### config.mk
export PLATFORM = asap7
export DESIGN_NAME = time_countdown
export DESIGN_NICKNAME = d
export VERILOG_FILES = /design/src/rtl/time_countdown.sv
export SDC_FILE = /design/constraint.sdc
export NUM_CORES = 1
export LEC_CHECK = 0
export BUFFER_PORTS_ARGS = -buffer_cell BUFx4_ASAP7_75t_R
export CAP_MARGIN = 0
export CORE_MARGIN = 0.75
export CORE_UTILIZATION = 49
export CORNER = WC
export DETAILED_ROUTE_END_ITERATION = 7
export PLACE_DENSITY = 0.78
export SKIP_LAST_GASP = 1
export SLEW_MARGIN = 10
export SYNTH_ARGS = -nofsm -noshare
export SYNTH_HDL_FRONTEND = slang
export SYNTH_SLANG_ARGS = --single-unit
export TNS_END_PERCENT = 50
### constraint.sdc
# times in ps, capacitances in fF
create_clock -name clk -period 400 [get_ports clk]
set_input_delay 20 -clock clk [delete_from_list [all_inputs] [get_ports clk]]
set_output_delay 20 -clock clk [all_outputs]
set_load 2 [all_outputs]
### src/rtl/time_countdown.sv
// Loadable MM:SS countdown timer with run/pause control, one-cycle done pulse and sticky expiry flag.
// Optional build macro TIME_COUNTDOWN_AUTORELOAD_EN: on expiry in RUN, reload the saved preset and keep running.
module time_countdown #(
    parameter int unsigned MAX_MIN = 59
) (
    input  logic       clk,
    input  logic       reset,
    input  logic       tick,
    input  logic       load,
    input  logic [5:0] load_min,
    input  logic [5:0] load_sec,
    input  logic       start,
    input  logic       stop,
    output logic [5:0] sec,
    output logic [5:0] min,
    output logic       running,
    output logic       done,
    output logic       expired
);

    localparam logic [1:0] ST_IDLE  = 2'd0;
    localparam logic [1:0] ST_RUN   = 2'd1;
    localparam logic [1:0] ST_PAUSE = 2'd2;
    localparam logic [1:0] ST_DONE  = 2'd3;

    localparam logic [5:0] SEC_MAX = 6'd59;
    localparam logic [5:0] MIN_MAX = 6'(MAX_MIN);

    logic [1:0] r_state;
    logic [5:0] r_sec;
    logic [5:0] r_min;
    logic       r_running;
    logic       r_done;
    logic       r_expired;

    logic [1:0] w_nxt_state;
    logic [5:0] w_nxt_sec;
    logic [5:0] w_nxt_min;
    logic       w_nxt_done;
    logic       w_nxt_expired;

    logic [5:0] w_clamp_sec;
    logic [5:0] w_clamp_min;
    logic [5:0] w_dec_sec;
    logic [5:0] w_dec_min;
    logic       w_dec_zero;
    logic       w_is_zero;

`ifdef TIME_COUNTDOWN_AUTORELOAD_EN
    logic [5:0] r_pre_sec;
    logic [5:0] r_pre_min;
    logic       w_pre_nonzero;

    assign w_pre_nonzero = (r_pre_sec != 6'd0) || (r_pre_min != 6'd0);
`endif

    assign w_clamp_sec = (load_sec > SEC_MAX) ? SEC_MAX : load_sec;
    assign w_clamp_min = (load_min > MIN_MAX) ? MIN_MAX : load_min;

    // Borrow from minutes when seconds are exhausted; saturate at 00:00.
    assign w_dec_sec  = (r_sec != 6'd0) ? (r_sec - 6'd1)
                      : ((r_min != 6'd0) ? SEC_MAX : 6'd0);
    assign w_dec_min  = ((r_sec == 6'd0) && (r_min != 6'd0)) ? (r_min - 6'd1) : r_min;
    assign w_dec_zero = (w_dec_sec == 6'd0) && (w_dec_min == 6'd0);
    assign w_is_zero  = (r_sec == 6'd0) && (r_min == 6'd0);

    // NOTE: every output of this block gets a default first, so no path leaves a latch.
    always_comb begin
        w_nxt_state   = r_state;
        w_nxt_sec     = r_sec;
        w_nxt_min     = r_min;
        w_nxt_done    = 1'b0;
        w_nxt_expired = r_expired;

        if (load) begin
            w_nxt_state   = ST_IDLE;
            w_nxt_sec     = w_clamp_sec;
            w_nxt_min     = w_clamp_min;
            w_nxt_expired = 1'b0;
        end else begin
            case (r_state)
                ST_IDLE: begin
                    if (start) begin
                        if (w_is_zero) begin
                            w_nxt_state   = ST_DONE;
                            w_nxt_done    = 1'b1;
                            w_nxt_expired = 1'b1;
                        end else begin
                            w_nxt_state = ST_RUN;
                        end
                    end
                end
                ST_RUN: begin
                    if (stop) begin
                        w_nxt_state = ST_PAUSE;
                    end else if (tick) begin
                        w_nxt_sec = w_dec_sec;
                        w_nxt_min = w_dec_min;
                        if (w_dec_zero) begin
                            w_nxt_done = 1'b1;
`ifdef TIME_COUNTDOWN_AUTORELOAD_EN
                            if (w_pre_nonzero) begin
                                w_nxt_sec = r_pre_sec;
                                w_nxt_min = r_pre_min;
                            end else begin
                                w_nxt_state   = ST_DONE;
                                w_nxt_expired = 1'b1;
                            end
`else
                            w_nxt_state   = ST_DONE;
                            w_nxt_expired = 1'b1;
`endif
                        end
                    end
                end
                ST_PAUSE: begin
                    if (start) begin
                        w_nxt_state = ST_RUN;
                    end
                end
                default: begin
                    w_nxt_sec = 6'd0;
                    w_nxt_min = 6'd0;
                end
            endcase
        end
    end

    // NOTE: state registers use non-blocking assignments so all of them update together at the edge.
    always_ff @(posedge clk or posedge reset) begin
        if (reset) begin
            r_state   <= ST_IDLE;
            r_sec     <= 6'd0;
            r_min     <= 6'd0;
            r_running <= 1'b0;
            r_done    <= 1'b0;
            r_expired <= 1'b0;
        end else begin
            r_state   <= w_nxt_state;
            r_sec     <= w_nxt_sec;
            r_min     <= w_nxt_min;
            r_running <= (w_nxt_state == ST_RUN);
            r_done    <= w_nxt_done;
            r_expired <= w_nxt_expired;
        end
    end

`ifdef TIME_COUNTDOWN_AUTORELOAD_EN
    always_ff @(posedge clk or posedge reset) begin
        if (reset) begin
            r_pre_sec <= 6'd0;
            r_pre_min <= 6'd0;
        end else if (load) begin
            r_pre_sec <= w_clamp_sec;
            r_pre_min <= w_clamp_min;
        end
    end
`endif

    assign sec     = r_sec;
    assign min     = r_min;
    assign running = r_running;
    assign done    = r_done;
    assign expired = r_expired;

endmodule

Word-level counts from Yosys, hierarchy flattened
Cells that the tools add are included.
- flip-flop bits (word level): 17
- $add $sub $neg: 2
- reduce and logical (&&, ||, !) cells: 14
- equality and inequality tests: 9
- order comparisons: 2
- mux-type cells: 35
- operator list (operator ; number):
    $mux W6 ; 11
    $logic_not A6 Y1 ; 4
    $pmux W6 S2 ; 2
    $ne A3 B3 Y1 const B ; 5
    $mux W2 ; 7
    $gt A6 B6 Y1 const B ; 2
    $mux W1 ; 12
    $reduce_bool A6 Y1 ; 2
    $sub A6 B1 Y6 const B ; 2
    $pmux W2 S3 ; 1
    $reduce_and A6 Y1 ; 1
    $eq A2 B1 Y1 const B ; 2
    $pmux W1 S2 ; 2
    $logic_and A1 B1 Y1 ; 3
    $reduce_and A3 Y1 ; 1
    $reduce_bool A3 Y1 ; 1
    $eq A2 B2 Y1 const B ; 1
    $logic_not A2 Y1 ; 1
    $ne A2 B1 Y1 const B ; 1
    $reduce_or A2 Y1 ; 1

Longest topological paths before layout
Gate-level depths: netlist (run 1).
- word-level depth: 11
- depth in mapped cells: 7
- mapped depth without buffers: 6

Worst setup path before layout (run 1)
Ideal clock, no wire load.
- path kind: flip-flop to flip-flop
- start: register r_sec[0] (netlist: sec[0])
- end: register r_state[1]
- path slack: -55.7 ps
- period minus slack after synthesis: 455.7 ps
- library setup time: 37.5 ps
- arrival: 418.2 ps
- stages on the path, launching flop included: 7
- cell sequence: DFFASRHQNx1 -> AND3x2 -> AND4x2 -> NOR2x1 -> OR5x1 -> OR4x1 -> AOI21x1
- longest elaborated chain between the ends: 10
- elaborated cells between the ends (all ways): 17
- ends and longest elaborated chain (what ; line ; RTL):
    start: declaration ; 30 ; logic [5:0] r_sec;
    start signal: assignment ; 140 ; r_sec <= w_nxt_sec;
    branches (longest 8 deep; another with $sub A6 B1 Y6) ; - ;
    $pmux W2 S3 * ; 81 ; case (r_state)
    $mux W2 * ; 75 ; if (load) begin
    net w_nxt_state[1] ; 36 ; logic [1:0] w_nxt_state;
    end signal: assignment ; 139 ; r_state <= w_nxt_state;
    end: declaration ; 29 ; logic [1:0] r_state;
Mark *: on every way through the listed nets, which the timed path passes.
A chain may end at the register's enable or synchronous reset.

Worst setup path in the final report (run 1)
- start: register r_min[1] (netlist: min[1])
- end: register r_state[1]
- longest elaborated chain between the ends: 10
- elaborated cells between the ends (all ways): 18
- ends and longest elaborated chain (what ; line ; RTL):
    start: declaration ; 31 ; logic [5:0] r_min;
    start signal: assignment ; 141 ; r_min <= w_nxt_min;
    branches (longest 8 deep; another with $sub A6 B1 Y6) ; - ;
    $pmux W2 S3 * ; 81 ;
    $mux W2 * ; 75 ;
    net w_nxt_state[1] ; 36 ;
Marks and branches as above.

==> results of run 1 <==
==> cell usage after synthesis, types with 2 or more instances <==
master	number
AO32x1	6
INVx1	24
BUFx2	6
OAI21x1	3
NAND3x1	2
OR4x1	2
AND3x1	5
DFFASRHQNx1	17
AND2x2	4
AO22x1	5
AO221x1	3
OR2x2	5
AND4x1	2
NAND2x1	2
NOR2x1	5
AND4x2	3
AO21x1	15
AOI21x1	5
OR3x1	3
OA21x2	7
OA211x2	2
AND3x2	3
==> worst register-to-register path, stage by stage, from the launching register on <==
cell         delay (ps)
DFFASRHQNx1          97
AND4x2               64
AND4x2               57
AOI21x1              15
OR5x1                78
OR4x1                70
AOI21x1              21
==> area by class of cell <==
class | count | area (um^2) | area share
Multi-Input combinational cell | 89 | 9.652 | 0.3869
Sequential cell | 17 | 6.444 | 0.2583
Timing Repair Buffer | 62 | 5.482 | 0.2198
Tap cell | 42 | 1.225 | 0.04909
Inverter | 25 | 1.108 | 0.04442
Tie cell | 17 | 0.7436 | 0.02981
Clock buffer | 4 | 0.2916 | 0.01169
==> sequential cells by signal, indices dropped and copies added, names as in the netlist <==
signal and flops:
sec 6, running 1, min 6, r_state 2, expired 1, done 1
==> worst min-delay path by stage <==
stage,startpoint,slack (ps),endpoint
2_1_floorplan,load_min[5],31,min[5]$_DFFE_PP0P_
3_3_place_gp,load,67,expired$_DFFE_PP0P_
3_5_place_dp,load,68,expired$_DFFE_PP0P_
4_1_cts,start,11,r_state[1]$_DFF_PP0_
5_1_grt,start,9,r_state[1]$_DFF_PP0_
6_report,start,12,r_state[1]$_DFF_PP0_
==> metal layers <==
metal / track usage / wire length [um]
M2: 0.2062 / 151
M3: 0.2041 / 214
M4: 0.02283 / 42
M5: 0.02644 / 10
M6: 0 / 0
M7: 0 / 0
==> timing repair <==
item | 4_1_cts | 5_1_grt
pin swaps | 5 | 2
hold buffers | 2 | 0
endpoints found under the hold margin | 3 | 0
setup buffers | 1 | 0
setup endpoints to repair | 6 | 7
resized for setup | 1 | 0
==> metrics by stage <==
| stage | instances | instance area, um^2 | utilization | TNS (ps) | setup WS, ps |
|---|---|---|---|---|---|
| after floorplan | 154 | 18.39 | - | -140.8 | -49.69 |
| after global placement | 249 | 24.42 | 0.7251 | -38.92 | -23.09 |
| after detailed placement | 249 | 24.42 | 0.7251 | -63.41 | -29.94 |
| after CTS | 256 | 24.95 | 0.7407 | -67.74 | -31.25 |
| after global routing | 256 | 24.95 | 0.7407 | -155.6 | -41.79 |
| final | 256 | 24.95 | 0.7407 | -76.95 | -33.54 |
==> logic make-up (layout without fill, tap and decap cells) <==
logic type             count (synthesis)  after routing
AO/OA/AOI/OAI                         50             50
other                                  1             17
flip-flops                            17             17
XOR/XNOR                               1              1
buffers and inverters                 31             91
AND/OR/NAND/NOR                       38             38
==> report_power, final <==
group          total [mW]  internal, mW  switching (mW)
combinational      0.0574        0.0301          0.0271
clock              0.0199       0.00792          0.0120
sequential         0.0371        0.0343         0.00276
==> results.toml, run 1 <==
[clock_network]
cts_root_buf = "BUFx2"
clock_latency_ps = 66
htreeDepth = 1
cts.sinks = 17
cts_buffers = 3
cts_tree = "done"
clock_path_buffers = 2
clkTransAtPathRegs_ps = 47

[synth]
yosysSeqAreaShare = 0.3665
yosys.area.top_type = "DFFASRHQNx1"
ys_ff_latch = 17
synth_comb_area_leader = "compound AO/OA/AOI/OAI gates"
ys.flop_type = "DFFASRHQNx1"
syn_area_um2 = 17.58
netlist-cell-type-count = 31
synth-compound-area-share = 0.3226
async_flop_share = 1.000
synth.top_cell.area_share = 0.3665
syn-instance-count = 138
synth-adder-area-share = 0
syn-mean-instance-area_um2 = 0.1274
ys_top_cells_by_area = "DFFASRHQNx1 37%, AO21x1 7.5%, INVx1 6.0%"
yosys.area_share.simple = 0.2114
ys_warn_count = 1
yosys.area_share.xor_xnor = 0.009121

[global_route]
grt_overflow = 0
grt_pass1_vias = 1542
grt_pass1_wl_um = 685
grt_max_degree = 19
grt.total_usage = 0.09480

[worst_setup_path]
crit_end = "r_state[1]$_DFF_PP0_"
rrSetupSlack_ps = -34
cp_num_buf_inv = 0
crit_type = "flop to flop"
r2r_cells = 6
path_cells = "AND4x2 > AND4x2 > AOI21x1 > OR5x1 > OR4x1 > AOI21x1"
critical_path_peak_fanout = 4
crit_path_max_incr_delay_ps = 97
critical_path_arrival_ps = 469
cp-end-kind = "flop"
r2r_end = "r_state[1]$_DFF_PP0_"
r2r_start = "min[1]$_DFFE_PP0P_"
cp.depth = 6
cp.required_ps = 435
crit_path_start_kind = "flop"
cp-startpoint = "min[1]$_DFFE_PP0P_"
crit_family = "simple AND/OR/NAND/NOR gates"
worst_path_max_delay_cell = "DFFASRHQNx1"

[cells_and_area]
final_nets = 233
area_growth_pct = 41.88
layout_common_cells = "32 x BUFx2, 32 x BUFx4, 24 x INVx1, 17 x DFFASRHQNx1, 17 x TIEHIx1"
final_layout_size_suffix_gt1_frac = 0.4393
antennaDiodeCount = 0
num-fill-cells = 195

[run_status]
status = "finished with violations"
violations = "negative setup slack"

[timing]
worst_slack_ps = -33.54
whs_ps = 11.70
finalCritPeriodShare = 1.084
rsz0062_at_grt = "true"
post-route-min-period_ps = 433.5
setup_viol = 6
tightest_slew_ps = 235.8
relSlewSlack = 0.2630
report.final.slew_viol_count = 0
hold_violations = 0
clock_skew_ps = 6.516
fmax_ghz = 2.307

[pwr]
cellLeakagePower_nw = 259.3
vdd_drop_max_mv = 1.691
fin_total_pwr_mw = 0.1143
power_density_nw_per_um2 = 4583

[detailed_routing]
drt-initial-drc-count = 26
drc = 0
wl_per_cell_um = 1.637
wl_um = 419
detail-route-antenna-nets = 0
drtPass1Iterations = 2
via_per_inst = 6.363
vias = 1629

[die]
die-area_um2 = 56.10
ioPinCount = 33
num_rows = 21
start_util = 0.5221
fp.dieW_um = 7.490
die_h_um = 7.490
core-area_um2 = 33.68

[job]
cap_violations = 0

[worst_hold_path]
hold_class = "primary input to flop"
min_path_cells = 3

[placed_design]
port-buffer-count = 32
dpl.hpwl_um = 325.1
gp_congestion = 0.5113
No activity file was read; power rests on OpenSTA's default activity.
==> inputs of run 2 (changes only) <==
ABC_AREA = 1   (was default)
CELL_PAD_IN_SITES_DETAIL_PLACEMENT = 1   (was default)
CELL_PAD_IN_SITES_GLOBAL_PLACEMENT = 2   (was default)
CORE_UTILIZATION = 31   (was 49)
PLACE_DENSITY = default   (was 0.78)
PLACE_DENSITY_LB_ADDON = 0.1   (was default)
RECOVER_POWER = 25   (was default)
==> results.toml, run 2 <==
[die]
die-area_um2 = 92.43
die_h_um = 9.614
fp.dieW_um = 9.614
num_rows = 29
start_util = 0.3218
core-area_um2 = 63.42
ioPinCount = 33

[run_status]
violations = "negative setup slack"
status = "finished with violations"

[timing]
report.final.slew_viol_count = 0
post-route-min-period_ps = 418.7
worst_slack_ps = -18.68
relSlewSlack = 0.2249
fmax_ghz = 2.388
hold_violations = 0
rsz0062_at_grt = "true"
clock_skew_ps = 6.351
tightest_slew_ps = 248.0
setup_viol = 6
finalCritPeriodShare = 1.047
whs_ps = 13.46

[placed_design]
dpl.hpwl_um = 419.6
place_area_um2 = 28.80
gp_congestion = 0.5768
port-buffer-count = 32

[worst_setup_path]
crit_end = "expired$_DFFE_PP0P_"
r2r_end = "expired$_DFFE_PP0P_"
r2r_start = "sec[0]$_DFFE_PP0P_"
critical_path_peak_fanout = 4
cp-startpoint = "sec[0]$_DFFE_PP0P_"
rrSetupSlack_ps = -19
r2r_cells = 9
cp-end-kind = "flop"
critical_path_arrival_ps = 461
crit_type = "flop to flop"
cp.required_ps = 442
crit_path_start_kind = "flop"

[synth]
netlist-cell-type-count = 31
synth.most_common_cell = "INVx1"
ys_warn_count = 1
syn_area_um2 = 20.41
yosysSeqAreaShare = 0.3157
async_flop_share = 1.000
synthTopCellsByCount = "31 x INVx1, 17 x DFFASRHQNx1, 14 x NOR2x1"
ys.flop_type = "DFFASRHQNx1"
synth.top_cell.area_share = 0.3157
syn-mean-instance-area_um2 = 0.1245
ys_ff_latch = 17
yosys.area.top_type = "DFFASRHQNx1"
ys_top_cells_by_area = "DFFASRHQNx1 32%, AOI21x1 6.9%, INVx1 6.6%"
syn-instance-count = 164

[clock_network]
clkTransAtPathRegs_ps = 52
cts_tree = "done"
htreeDepth = 1
cts.sinks = 17
cts_root_buf = "BUFx2"
cts_buffers = 3
clock_latency_ps = 67
clock_path_buffers = 2

[cells_and_area]
final_layout_size_suffix_gt1_frac = 0.4431
final_nets = 274
antennaDiodeCount = 0
ff_latch_area_um2 = 6.444
design_area_um2 = 30.11
layout_commonest_cell = "BUFx2"
multi_input_area_um2 = 12.58
layout_common_cells = "33 x BUFx2, 32 x BUFx4, 29 x INVx1, 17 x DFFASRHQNx1, 17 x TIEHIx1"
area_growth_pct = 47.50
num-fill-cells = 479
finish.utilization = 0.4747

[global_route]
grt_pass1_wl_um = 824
grt.total_usage = 0.07235
grt_pass1_vias = 1834
grt_max_degree = 18
grt_overflow = 0

[pwr]
power_density_nw_per_um2 = 5532
cellLeakagePower_nw = 321.5
fin_total_pwr_mw = 0.1666
vdd_drop_max_mv = 1.126

[detailed_routing]
wl_um = 503
drtPass1Iterations = 3
wl_per_cell_um = 1.607
via_per_inst = 5.482
drt-initial-drc-count = 26
detail-route-antenna-nets = 0
vias = 1716
drc = 0

[job]
cap_violations = 0

[worst_hold_path]
hold_class = "primary input to flop"
[run 2: timing repair]
item                       CTS  global route
gates resized for setup      7             6
setup endpoints to repair   13            15
hold buffers                 1             0
pin swaps                    8             5
setup buffers                2             3
hold endpoints to repair     1             0
[run 2: critical path, cell delays in order, from the launching register on]
cell and delay (ps):
DFFASRHQNx1 117, NAND2x2 48, NOR2x2 31, BUFx3 34
XOR2x2 43, AOI21x1 27, NAND2x2 24, OAI21x1 30
NAND2x2 20, AOI21x1 18
[run 2: area by class of cell]
class	instances	share of cell area
flip-flops and latches	17	0.2140
tie cells	17	0.02470
clock buffers	4	0.01404
repair buffers	74	0.2228
multi-input cells	110	0.4179
well taps	58	0.05617
inverters	33	0.05036
[run 2: where the power goes]
part	internal [mW]	switching, mW	leakage, nW
combinational	0.0475	0.0500	277
clock	0.0142	0.0133	7.07
sequential	0.0369	0.00430	37.7
[run 2: metrics by stage]
step / setup TNS (ps) / worst slack, ps / instances
2_1_floorplan: -160.8 / -37.49 / 180
3_3_place_gp: -86.60 / -18.65 / 303
3_5_place_dp: -111.0 / -24.53 / 303
4_1_cts: -98.70 / -21.65 / 310
5_1_grt: -309.8 / -39.47 / 313
6_report: -60.72 / -18.68 / 313
[run 2: routing by layer]
layer | wire [um] | track usage
M7 | 0 | 0
M4 | 25 | 0.01553
M6 | 0 | 0
M2 | 204 | 0.1555
M5 | 14 | 0.01957
M3 | 258 | 0.1578
[run 2: worst min-delay path by stage]
stage | startpoint | end | slack [ps] | cells past startpoint
CTS | load_sec[1] | sec[1]$_DFFE_PP0P_ | 11 | 4
floorplan | load_min[5] | min[5]$_DFFE_PP0P_ | 34 | 2
finish | load_sec[1] | sec[1]$_DFFE_PP0P_ | 13 | 4
global placement | load_min[5] | min[5]$_DFFE_PP0P_ | 77 | 3
global route | load_sec[1] | sec[1]$_DFFE_PP0P_ | 9 | 4
detailed placement | load_min[5] | min[5]$_DFFE_PP0P_ | 77 | 3
[run 2: cells by family after synthesis]
group           after synthesis  synth area share
compound gates               49            0.2679
xor+xnor                      6           0.04714
buf+inv                      36           0.08643
flops                        17            0.3157
other cells                   1          0.002143
simple gates                 55            0.2807
